### src/rtl/itcm_port_arbiter_pkg.sv
// Shared types for the ITCM port arbiter: response-owner encoding and
// starvation counter sizing.
package itcm_port_arbiter_pkg;

    typedef enum logic [1:0] {
        OWN_NONE = 2'd0,
        OWN_IF   = 2'd1,
        OWN_DS   = 2'd2,
        OWN_DBG  = 2'd3
    } owner_e;

    localparam int unsigned STARVE_CW = 4;
    localparam logic [3:0]  BE_FULL   = 4'hF;

endpackage

### src/rtl/itcm_starve_cnt.sv
// Saturating counter tracking consecutive cycles the data side was denied.
module itcm_starve_cnt
    import itcm_port_arbiter_pkg::*;
#(
    parameter int unsigned LIMIT = 4
) (
    input  logic cpu_clk,
    input  logic cpu_rstn,
    input  logic inc,
    input  logic clr,
    output logic full
);

    logic [STARVE_CW-1:0] cnt;

    always_ff @(posedge cpu_clk or negedge cpu_rstn) begin
        if (!cpu_rstn) begin
            cnt <= '0;
        end else if (clr) begin
            cnt <= '0;
        end else if (inc && (cnt != STARVE_CW'(LIMIT))) begin
            cnt <= cnt + 1'b1;
        end
    end

    assign full = (cnt == STARVE_CW'(LIMIT));

endmodule

### src/rtl/itcm_port_arbiter.sv
// Arbitrates IF, DS and DBG onto the single-port ITCM SRAM and routes each
// one-cycle read response back to the requester that issued it.
module itcm_port_arbiter
    import itcm_port_arbiter_pkg::*;
#(
    parameter int unsigned ADDR_WIDTH   = 32,
    parameter int unsigned DATA_WIDTH   = 32,
    parameter int unsigned MEM_AW       = 14,
    parameter int unsigned STARVE_LIMIT = 4
) (
    input  logic                  cpu_clk,
    input  logic                  cpu_rstn,
    input  logic                  if_req,
    input  logic [ADDR_WIDTH-1:0] if_addr,
    input  logic                  if_flush,
    output logic                  if_gnt,
    output logic                  if_rvalid,
    output logic [DATA_WIDTH-1:0] if_rdata,
    input  logic                  ds_req,
    input  logic                  ds_we,
    input  logic [3:0]            ds_be,
    input  logic [ADDR_WIDTH-1:0] ds_addr,
    input  logic [DATA_WIDTH-1:0] ds_wdata,
    output logic                  ds_gnt,
    output logic                  ds_rvalid,
    output logic [DATA_WIDTH-1:0] ds_rdata,
    input  logic                  dbg_req,
    input  logic                  dbg_we,
    input  logic [ADDR_WIDTH-1:0] dbg_addr,
    input  logic [DATA_WIDTH-1:0] dbg_wdata,
    output logic                  dbg_gnt,
    output logic                  dbg_rvalid,
    output logic [DATA_WIDTH-1:0] dbg_rdata,
    output logic                  mem_cs,
    output logic                  mem_we,
    output logic [3:0]            mem_be,
    output logic [MEM_AW-1:0]     mem_addr,
    output logic [DATA_WIDTH-1:0] mem_wdata,
    input  logic [DATA_WIDTH-1:0] mem_rdata
);

    owner_e owner;
    owner_e owner_nxt;
    logic   starve_full;

    // Byte-offset and out-of-ITCM address bits are resolved upstream.
    logic unused_addr_bits;
    assign unused_addr_bits = ^{if_addr[1:0],  if_addr[ADDR_WIDTH-1:MEM_AW+2],
                                ds_addr[1:0],  ds_addr[ADDR_WIDTH-1:MEM_AW+2],
                                dbg_addr[1:0], dbg_addr[ADDR_WIDTH-1:MEM_AW+2]};

    itcm_starve_cnt #(
        .LIMIT (STARVE_LIMIT)
    ) u_starve_cnt (
        .cpu_clk  (cpu_clk),
        .cpu_rstn (cpu_rstn),
        .inc      (ds_req && !ds_gnt && !dbg_gnt),
        .clr      (ds_gnt),
        .full     (starve_full)
    );

    // Grants are gated by reset so nothing reaches the SRAM while held in reset.
    always_comb begin
        if_gnt  = 1'b0;
        ds_gnt  = 1'b0;
        dbg_gnt = 1'b0;
        if (cpu_rstn) begin
            if (dbg_req)                    dbg_gnt = 1'b1;
            else if (ds_req && starve_full) ds_gnt  = 1'b1;
            else if (if_req)                if_gnt  = 1'b1;
            else if (ds_req)                ds_gnt  = 1'b1;
        end
    end

    always_comb begin
        mem_cs    = if_gnt | ds_gnt | dbg_gnt;
        mem_we    = 1'b0;
        mem_be    = '0;
        mem_addr  = '0;
        mem_wdata = '0;
        owner_nxt = OWN_NONE;
        if (dbg_gnt) begin
            mem_we    = dbg_we;
            mem_be    = BE_FULL;
            mem_addr  = dbg_addr[MEM_AW+1:2];
            mem_wdata = dbg_wdata;
            owner_nxt = dbg_we ? OWN_NONE : OWN_DBG;
        end else if (ds_gnt) begin
            mem_we    = ds_we;
            mem_be    = ds_be;
            mem_addr  = ds_addr[MEM_AW+1:2];
            mem_wdata = ds_wdata;
            owner_nxt = ds_we ? OWN_NONE : OWN_DS;
        end else if (if_gnt) begin
            mem_be    = BE_FULL;
            mem_addr  = if_addr[MEM_AW+1:2];
            owner_nxt = OWN_IF;
        end
    end

    always_ff @(posedge cpu_clk or negedge cpu_rstn) begin
        if (!cpu_rstn) owner <= OWN_NONE;
        else           owner <= owner_nxt;
    end

    always_comb begin
        if_rvalid  = (owner == OWN_IF) && !if_flush;
        ds_rvalid  = (owner == OWN_DS);
        dbg_rvalid = (owner == OWN_DBG);
        if_rdata   = (owner == OWN_IF)  ? mem_rdata : '0;
        ds_rdata   = (owner == OWN_DS)  ? mem_rdata : '0;
        dbg_rdata  = (owner == OWN_DBG) ? mem_rdata : '0;
    end

endmodule

### config.mk
export PLATFORM = asap7
export DESIGN_NAME = itcm_port_arbiter
export DESIGN_NICKNAME = d
export VERILOG_FILES = /design/src/rtl/itcm_port_arbiter_pkg.sv /design/src/rtl/itcm_starve_cnt.sv /design/src/rtl/itcm_port_arbiter.sv
export SDC_FILE = /design/constraint.sdc
export NUM_CORES = 1
export LEC_CHECK = 0
export BUFFER_PORTS_ARGS = -buffer_cell BUFx2_ASAP7_75t_R
export CAP_MARGIN = 20
export CORE_AREA = 1.2 1.2 11.1 11.3
export CORNER = BC
export DETAILED_ROUTE_END_ITERATION = 8
export DIE_AREA = 0 0 12.3 12.5
export GPL_ROUTABILITY_DRIVEN = 1
export PLACE_DENSITY = 0.75
export SLEW_MARGIN = 20
export SYNTH_ARGS = -nofsm -noshare
export SYNTH_HDL_FRONTEND = slang
export SYNTH_SLANG_ARGS = --single-unit
### constraint.sdc
# times in ps, capacitances in fF
create_clock -name cpu_clk -period 230 [get_ports cpu_clk]
set_input_delay 46 -clock cpu_clk [delete_from_list [all_inputs] [get_ports cpu_clk]]
set_output_delay 46 -clock cpu_clk [all_outputs]
set_load 1 [all_outputs]
==> flow_metrics.py, run 1 <==
metrics = {
    "global_route": {
        "grt_pass1_wl_um": 2010,
        "grtUsageTotal": 0.1015,
        "grt_pass1_vias": 3894,
        "overflow": 0,
        "grt_max_degree": 39,
    },
    "synth": {
        "synth-compound-area-share": 0.3296,
        "synth_cell_types": 28,
        "synth-xor-area-share": 0.01366,
        "ys_warn_count": 1,
        "synthAdderAreaFrac": 0,
        "synth.avg_cell_area_um2": 0.1053,
        "ys_ff_latch": 6,
        "synth-simple-area-share": 0.4084,
        "syn-cell-area_um2": 23.49,
        "synth_seq_area_share": 0.09683,
        "postSynthCellCount": 223,
        "synth_comb_area_leader": "simple AND/OR/NAND/NOR gates",
    },
    "final_layout": {
        "seq_area_um2": 2.274,
        "final_area_um2": 48.76,
        "multi_input_area_um2": 17.86,
        "drive_above_1_share": 0.7429,
        "area_delta_synth_final_pct": 107.6,
        "fillers": 524,
        "utilization": 0.5104,
        "fin_cells": 601,
        "nNetsFinal": 735,
        "diodes": 0,
    },
    "floorplan": {
        "coreArea_um2": 95.53,
        "die_x_um": 12.30,
        "fp.dieH_um": 12.50,
        "die_area_um2": 153.8,
        "start_util": 0.2459,
        "ios": 358,
        "rows": 36,
    },
    "clock_network": {
        "cts_tree": "done",
        "hold_buffers": 0,
        "cts-root-buf": "BUFx2",
        "cts_sinks": 6,
        "clk_pin_slew_ps": 10,
        "cts_buffer_depth": 2,
        "cts_buffers": 3,
        "clk_latency_ps": 27,
        "htree_levels": 1,
    },
    "placed_design": {
        "port_buffers": 303,
        "place_hpwl_um": 1165,
        "dpl-instance-area_um2": 46.45,
        "place_congestion": 0.5864,
        "dpl.cell_count": 585,
    },
    "power_and_ir_drop": {
        "leakage_nw": 32.69,
        "ir_worst_vdd_v": 0.002795,
        "power_density_mw_per_mm2": 8427,
    },
    "setup_path": {
        "r2r_end": "owner[1]$_DFF_PN0_",
        "startpoint_type": "flop",
        "path_class": "reg -> out",
        "end_kind": "output port",
        "r2r_start": "u_starve_cnt.cnt[1]$_DFFE_PN0P_",
        "r2r_slack_ps": 63,
        "cp.required_ps": 184,
        "worstPathArrival_ps": 201,
        "path_max_fanout": 7,
        "reg2reg_depth": 6,
    },
    "timing": {
        "setup_viol": 52,
        "period_share": 1.074,
        "slew_headroom": 0.7537,
        "post-route-min-period_ps": 247.1,
        "fin_worst_skew_ps": 1.617,
        "fin_ws_ps": -17.07,
        "maxSlewViolCount": 0,
        "rsz0062_at_grt": "true",
        "tightest_slew_ps": 78.81,
        "finalHoldViolCount": 0,
        "fmax_mhz": 4048,
    },
    "hold_path": {
        "hold_path_class": "in -> async",
    },
    "outcome": {
        "status": "complete, but fails checks",
        "violations": "setup timing",
    },
    "route": {
        "first_pass_iters": 4,
        "post-route-drc-count": 0,
        "viasPerCell": 6.734,
        "wl_per_cell_um": 2.368,
        "first_iter_violations": 72,
        "drt-total-wl_um": 1423,
        "drtAntennaViolNets": 0,
        "via_count": 4047,
    },
    "flow_run": {
        "max_cap_violations": 0,
    },
}
[cells by family after synthesis]
logic type	Yosys count
flip-flops	6
XOR/XNOR	2
other	1
AO/OA/AOI/OAI	59
AND/OR/NAND/NOR	109
buffers and inverters	46
[cells in the mapped netlist, drive strengths merged]
cell | number | area (um^2)
DFFASRHQN | 6 | 2.274
AND3 | 68 | 5.949
AO221 | 4 | 0.5978
AO222 | 14 | 2.449
AO32 | 33 | 3.864
XNOR2 | 2 | 0.3208
TIEHI | 1 | 0.04374
OR4 | 1 | 0.1021
AO21 | 3 | 0.2770
AND4 | 1 | 0.1021
OR5 | 1 | 0.1166
INV | 13 | 0.6415
BUF | 33 | 2.872
NAND2 | 1 | 0.08748
AND2 | 34 | 2.974
OR3 | 2 | 0.1750
NOR2 | 1 | 0.08748
OA21 | 4 | 0.4082
OAI22 | 1 | 0.1458
[area by class of cell]
cell class | count | area share
clock buffers | 3 | 0.004486
multi-input cells | 172 | 0.3663
repair buffers | 322 | 0.5060
tie cells | 6 | 0.005383
well taps | 72 | 0.04306
flip-flops and latches | 6 | 0.04665
repair inverters | 7 | 0.01465
inverters | 13 | 0.01346
[placed cells by master, fill, tap and decap left out, types with 2 or more instances in the layout]
cell type,netlist,final
OA21x2,4,6
AO32x1,32,32
AND2x2,34,34
AND3x1,68,68
AO21x1,2,2
INVx1,11,11
TIEHIx1,1,6
XNOR2x2,2,2
BUFx3,1,62
INVx6,0,3
OR3x1,2,2
AO221x1,3,3
BUFx2,27,259
BUFx6f,3,4
DFFASRHQNx1,6,6
INVx5,1,3
AO222x2,14,14
INVx4,0,2
[sequential cells by signal, indices dropped and copies added (netlist names)]
register	flops
u_starve_cnt.cnt	4
owner	2
[worst max path at each step]
stage,startpoint,depth (start not counted),to
global placement,dbg_req,6,mem_addr[11]
global route,u_starve_cnt.cnt[1]$_DFFE_PN0P_,7,mem_addr[5]
CTS,u_starve_cnt.cnt[0]$_DFFE_PN0P_,7,mem_addr[0]
floorplan,u_starve_cnt.cnt[1]$_DFFE_PN0P_,6,mem_addr[10]
detailed placement,dbg_req,6,mem_addr[4]
finish,u_starve_cnt.cnt[1]$_DFFE_PN0P_,7,mem_addr[0]
[worst max-delay path: stages, from the launching register on]
cell	delay (ps)
DFFASRHQNx1	43
INVx1	10
OR4x1	30
AO21x2	23
BUFx6f	19
INVx5	10
AO222x2	21
BUFx3	13
[where the power goes]
part           total (W)  internal [W]  switching [W]
combinational   0.000319      0.000189       0.000130
clock          0.0000309     0.0000173      0.0000136
sequential     0.0000609     0.0000524     0.00000847
[metal layers]
layer	share of wire	wire [um]	GRT usage	vias up
M7	0	0	0	-
M6	0	0	0	0
M5	0.12	165	0.05326	0
M4	0.19	275	0.07612	174
M3	0.41	579	0.1821	498
M2	0.28	403	0.1912	1890
M1	-	-	-	1485
[stage by stage]
stage	TNS, ps	hold slack (ps)	setup slack (ps)	total power [W]
2_1_floorplan	0	29.10	24.08	0.0002139
3_3_place_gp	-43.39	54.76	-3.641	0.0003503
3_5_place_dp	-54.78	54.97	-4.608	0.0003535
4_1_cts	-666.8	24.54	-17.03	0.0004117
5_1_grt	-1002	23.65	-24.01	0.0004267
6_report	-635.7	24.78	-17.07	0.0004109
[what timing repair did]
item | in CTS | in global routing
gates cloned | 9 | 0
resized for setup | 59 | 0
setup endpoints to repair | 52 | 53
setup buffers | 4 | 0
pin swaps | 37 | 2
Note: power is estimated with default switching activity, not from simulation.
==> run 2, diff against run 1 <==
--- a/config.mk
+++ b/config.mk
@@ -5,14 +5,14 @@
 export SDC_FILE = /design/constraint.sdc
 export NUM_CORES = 1
 export LEC_CHECK = 0
-export BUFFER_PORTS_ARGS = -buffer_cell BUFx2_ASAP7_75t_R
 export CAP_MARGIN = 20
 export CORE_AREA = 1.2 1.2 11.1 11.3
 export CORNER = BC
 export DETAILED_ROUTE_END_ITERATION = 8
 export DIE_AREA = 0 0 12.3 12.5
+export DONT_BUFFER_PORTS = 1
 export GPL_ROUTABILITY_DRIVEN = 1
-export PLACE_DENSITY = 0.75
+export PLACE_DENSITY = 0.42
 export SLEW_MARGIN = 20
 export SYNTH_ARGS = -nofsm -noshare
 export SYNTH_HDL_FRONTEND = slang
==> constraint.sdc (replaced) <==
# times in ps, capacitances in fF
create_clock -name cpu_clk -period 318 [get_ports cpu_clk]
set_input_delay 63.6 -clock cpu_clk [delete_from_list [all_inputs] [get_ports cpu_clk]]
set_output_delay 63.6 -clock cpu_clk [all_outputs]
set_load 1 [all_outputs]
==> flow_metrics.py, run 2 (synthesized netlist as in run 1, its figures left out) <==
metrics = {
    "final_layout": {
        "largestRegisters": "u_starve_cnt.cnt x4, owner x2",
        "nNetsFinal": 411,
        "utilization": 0.2488,
        "drive_above_1_share": 0.3366,
        "diodes": 0,
        "multi_input_area_um2": 17.66,
        "final_common_cell": "AND3x1",
        "largest_reg_flops": 4,
        "most-common-layout-cells": "AND3x1 (68), AND2x2 (34), AO32x1 (32)",
        "fillers": 433,
        "area_delta_synth_final_pct": 1.181,
        "largest-register": "u_starve_cnt.cnt",
        "seq_area_um2": 2.274,
    },
    "hold_path": {
        "hold_path_class": "in -> async",
    },
    "clock_network": {
        "postCtsSetupBuffers": 0,
        "cts_sinks": 6,
        "hold_buffers": 0,
        "cts_buffer_depth": 2,
        "cts-root-buf": "BUFx2",
        "cts.repair.resized": 0,
        "cts_tree": "done",
        "cts_buffers": 3,
        "clk_pin_slew_ps": 9,
        "clk_latency_ps": 26,
        "htree_levels": 1,
    },
    "power_and_ir_drop": {
        "leakage_nw": 13.91,
        "power_density_mw_per_mm2": 7389,
        "p_total_w": 0.0001756,
        "ir_worst_vdd_v": 0.001444,
    },
    "setup_path": {
        "startpoint_type": "flop",
        "end_kind": "output port",
        "path_max_fanout": 53,
        "path_class": "reg -> out",
        "cp.required_ps": 254,
        "worstPathArrival_ps": 220,
    },
    "route": {
        "viasPerCell": 9.632,
        "wl_per_cell_um": 3.693,
        "m4_length_um": 271,
        "first_pass_iters": 4,
        "via_count": 2668,
        "first_iter_violations": 87,
        "drtAntennaViolNets": 0,
        "m2_length_um": 245,
        "drt-total-wl_um": 1023,
        "wl_m3_um": 354,
        "post-route-drc-count": 0,
    },
    "timing": {
        "slew_headroom": 0.7266,
        "finalHoldViolCount": 0,
        "period_share": 0.8924,
        "fmax_mhz": 3524,
        "rsz0062_at_grt": "false",
        "maxSlewViolCount": 0,
        "post-route-min-period_ps": 283.8,
        "setup_viol": 0,
        "fin_hold_ws_ps": 18.83,
        "tightest_slew_ps": 87.50,
        "fin_ws_ps": 34.23,
        "final.setup.tns_ps": 0,
        "fin_worst_skew_ps": 1.132,
    },
    "placed_design": {
        "place_congestion": 0.5619,
        "place_hpwl_um": 879.9,
        "pre_cts_ws_ps": 66.09,
        "port_buffers": 0,
    },
    "global_route": {
        "grtUsageTotal": 0.06576,
        "overflow": 0,
        "grt_max_degree": 54,
        "grt_pass1_wl_um": 1308,
        "grt_pass1_vias": 2540,
    },
    "floorplan": {
        "rows": 36,
        "fp.dieH_um": 12.50,
        "ios": 358,
        "start_util": 0.2459,
        "coreArea_um2": 95.53,
        "die_x_um": 12.30,
        "die_area_um2": 153.8,
    },
    "outcome": {
        "status": "finished clean",
    },
    "flow_run": {
        "max_cap_violations": 0,
    },
}
## run 2: cell types whose count changed in the layout (fill, tap and decap cells not counted)
| cell | change |
|---|---|
| BUFx3 | -55 |
| INVx6 | -3 |
| INVx4 | -2 |
| BUFx2 | -256 |
| OA21x2 | -2 |
| BUFx6f | -4 |
| INVx5 | -2 |
## run 2: critical path, cell delays in order, from the launching register on
cell and delay [ps]:
DFFASRHQNx1 46, INVx1 13, OR4x1 30, AO21x2 28, INVx5 17, AO32x1 34
## run 2: layer usage
metal  vias to the layer above  GRT usage  part of all wire
M1                         833          -                 -
M2                        1223     0.1109              0.24
M3                         443     0.1028              0.35
M4                         169    0.07742              0.26
M5                           0    0.04097              0.15
M6                           0          0                 0
M7                           -          0                 0
## run 2: final cells by class
| cell class | instances | area share |
|---|---|---|
| Clock buffer | 3 | 0.009202 |
| Tap cell | 72 | 0.08834 |
| Sequential cell | 6 | 0.09571 |
| Multi-Input combinational cell | 170 | 0.7429 |
| Timing Repair Buffer | 7 | 0.02577 |
| Tie cell | 6 | 0.01104 |
| Inverter | 13 | 0.02699 |
## run 2: power breakdown
| part | internal, W | total, W | switching, W | leakage, nW |
|---|---|---|---|---|
| Clock | 0.0000125 | 0.0000225 | 0.00000999 | 0.130 |
| Sequential | 0.0000379 | 0.0000450 | 0.00000705 | 0.668 |
| Combinational | 0.0000542 | 0.000108 | 0.0000539 | 13.1 |
| Total | 0.000105 | 0.000176 | 0.0000709 | 13.9 |
## run 2: path summary, 6_finish.rpt
check	to	slack (ps)	from	cells past startpoint
worst min register to register	u_starve_cnt.cnt[0]$_DFFE_PN0P_	61	u_starve_cnt.cnt[0]$_DFFE_PN0P_	2
worst max register to register	owner[0]$_DFF_PN0_	164	u_starve_cnt.cnt[0]$_DFFE_PN0P_	4
worst max-delay path	mem_wdata[1]	34	u_starve_cnt.cnt[0]$_DFFE_PN0P_	5
worst min-delay path	u_starve_cnt.cnt[3]$_DFFE_PN0P_	19	cpu_rstn	0
min in group cpu_clk	owner[1]$_DFF_PN0_	31	ds_we	1
max in group asynchronous	u_starve_cnt.cnt[0]$_DFFE_PN0P_	288	cpu_rstn	0
## run 2: through the flow
| stage | instance area [um^2] | std cells |
|---|---|---|
| finish | 23.77 | 277 |
| global placement | 23.55 | 274 |
| detailed placement | 23.55 | 274 |
| floorplan | 23.71 | 228 |
| global route | 23.77 | 277 |
| CTS | 23.77 | 277 |
==> run 3, diff against run 2 <==
--- a/config.mk
+++ b/config.mk
@@ -13,6 +13,7 @@
 export DONT_BUFFER_PORTS = 1
 export GPL_ROUTABILITY_DRIVEN = 1
 export PLACE_DENSITY = 0.42
+export REMOVE_ABC_BUFFERS = 1
 export SLEW_MARGIN = 20
 export SYNTH_ARGS = -nofsm -noshare
 export SYNTH_HDL_FRONTEND = slang
==> flow_metrics.py, run 3 (synthesized netlist as in run 1, its figures left out) <==
metrics = {
    "outcome": {
        "status": "finished clean",
    },
    "floorplan": {
        "rows": 36,
        "ios": 358,
        "coreArea_um2": 95.53,
        "die_area_um2": 153.8,
        "die_x_um": 12.30,
        "fp.dieH_um": 12.50,
        "start_util": 0.2459,
    },
    "timing": {
        "final.setup.tns_ps": 0,
        "tightest_slew_ps": 75.80,
        "slew_headroom": 0.7631,
        "period_share": 0.8710,
        "finalHoldViolCount": 0,
        "setup_viol": 0,
        "maxSlewViolCount": 0,
        "rsz0062_at_grt": "false",
        "post-route-min-period_ps": 277.0,
        "fmax_mhz": 3611,
        "fin_worst_skew_ps": 1.156,
    },
    "route": {
        "drtAntennaViolNets": 0,
        "wl_per_cell_um": 4.007,
        "viasPerCell": 9.338,
        "post-route-drc-count": 0,
        "drt-total-wl_um": 1102,
        "via_count": 2568,
        "first_iter_violations": 76,
        "first_pass_iters": 4,
    },
    "global_route": {
        "busiest_layer": "M2",
        "grt_pass1_wl_um": 1468,
        "grt_use_m4": 0.08603,
        "m3_usage": 0.1307,
        "grtUsageTotal": 0.07553,
        "grt_pass1_vias": 2444,
        "gr-usage-m2": 0.1313,
        "grt_max_degree": 54,
        "overflow": 0,
    },
    "setup_path": {
        "path_class": "reg -> out",
        "r2r_start": "u_starve_cnt.cnt[1]$_DFFE_PN0P_",
        "end_kind": "output port",
        "path_max_fanout": 53,
        "cp.required_ps": 254,
        "critPathCapture": "mem_be[3]",
        "reg2reg_depth": 4,
        "startpoint": "u_starve_cnt.cnt[1]$_DFFE_PN0P_",
        "worstPathArrival_ps": 213,
        "r2r_end": "owner[0]$_DFF_PN0_",
        "r2r_slack_ps": 166,
        "startpoint_type": "flop",
    },
    "clock_network": {
        "clk_pin_slew_ps": 10,
        "cts_buffer_depth": 2,
        "hold_buffers": 0,
        "cts_tree": "done",
        "cts.repair.resized": 0,
        "htree_levels": 1,
        "clk_latency_ps": 26,
        "cts_sinks": 6,
        "cts_buffers": 3,
        "postCtsSetupBuffers": 0,
        "cts-root-buf": "BUFx2",
    },
    "final_layout": {
        "largestRegisters": "u_starve_cnt.cnt x4, owner x2",
        "area_delta_synth_final_pct": 0.4360,
        "final_area_um2": 23.59,
        "diodes": 0,
        "largest_reg_flops": 4,
        "nNetsFinal": 409,
        "utilization": 0.2469,
        "most-common-layout-cells": "AND3x1 (68), AND2x2 (34), AO32x1 (32)",
        "drive_above_1_share": 0.3300,
        "largest-register": "u_starve_cnt.cnt",
        "final_common_cell": "AND3x1",
    },
    "flow_run": {
        "max_cap_violations": 0,
    },
    "power_and_ir_drop": {
        "power_density_mw_per_mm2": 7434,
        "leakage_nw": 13.73,
        "ir_worst_vdd_v": 0.001575,
    },
    "placed_design": {
        "place_hpwl_um": 945.1,
        "place_congestion": 0.6093,
        "port_buffers": 0,
        "dpl-instance-area_um2": 23.37,
    },
    "hold_path": {
        "hold_path_class": "in -> async",
    },
}
-- run 3: worst max-delay path, stage by stage, from the launching register on --
cell and delay [ps]:
DFFASRHQNx1 46, INVx1 11, OR4x1 30, AO21x2 28, INVx5 18, AO221x2 36
-- run 3: per-stage QoR --
step                worst slack, ps  std cells  total power (W)  hold WS [ps]
finish                        41.04        275        0.0001754         18.89
CTS                           47.36        275        0.0001769         18.62
global route                  33.52        275        0.0001837         17.24
global placement              67.62        272        0.0001546         47.35
detailed placement            67.32        272        0.0001540         47.34
floorplan                     21.63        195        0.0001410         46.70
-- run 3: worst min-delay path by stage --
stage	startpoint	to	slack [ps]	cells past startpoint
finish	cpu_rstn	u_starve_cnt.cnt[3]$_DFFE_PN0P_	19	0
global route	cpu_rstn	u_starve_cnt.cnt[3]$_DFFE_PN0P_	17	0
CTS	cpu_rstn	u_starve_cnt.cnt[0]$_DFFE_PN0P_	19	0
detailed placement	cpu_rstn	u_starve_cnt.cnt[3]$_DFFE_PN0P_	47	0
global placement	cpu_rstn	u_starve_cnt.cnt[3]$_DFFE_PN0P_	47	0
floorplan	cpu_rstn	owner[0]$_DFF_PN0_	47	0
-- run 3: power by group --
| group | switching [W] | internal [W] | total (W) |
|---|---|---|---|
| registers | 0.00000700 | 0.0000379 | 0.0000449 |
| clock network | 0.0000102 | 0.0000125 | 0.0000227 |
| logic | 0.0000538 | 0.0000539 | 0.000108 |
-- run 3: layer usage --
metal | wire length, um | share of wire
M6 | 0 | 0
M2 | 304 | 0.28
M3 | 407 | 0.37
M4 | 292 | 0.26
M7 | 0 | 0
M5 | 97 | 0.088
-- run 3: cell type report --
type	count	area (um^2)
multi-input cells	170	17.66
well taps	72	2.100
inverters	13	0.6415
flip-flops and latches	6	2.274
fillers	431	71.94
tie cells	6	0.2624
clock buffers	3	0.2187
repair buffers	5	0.4374
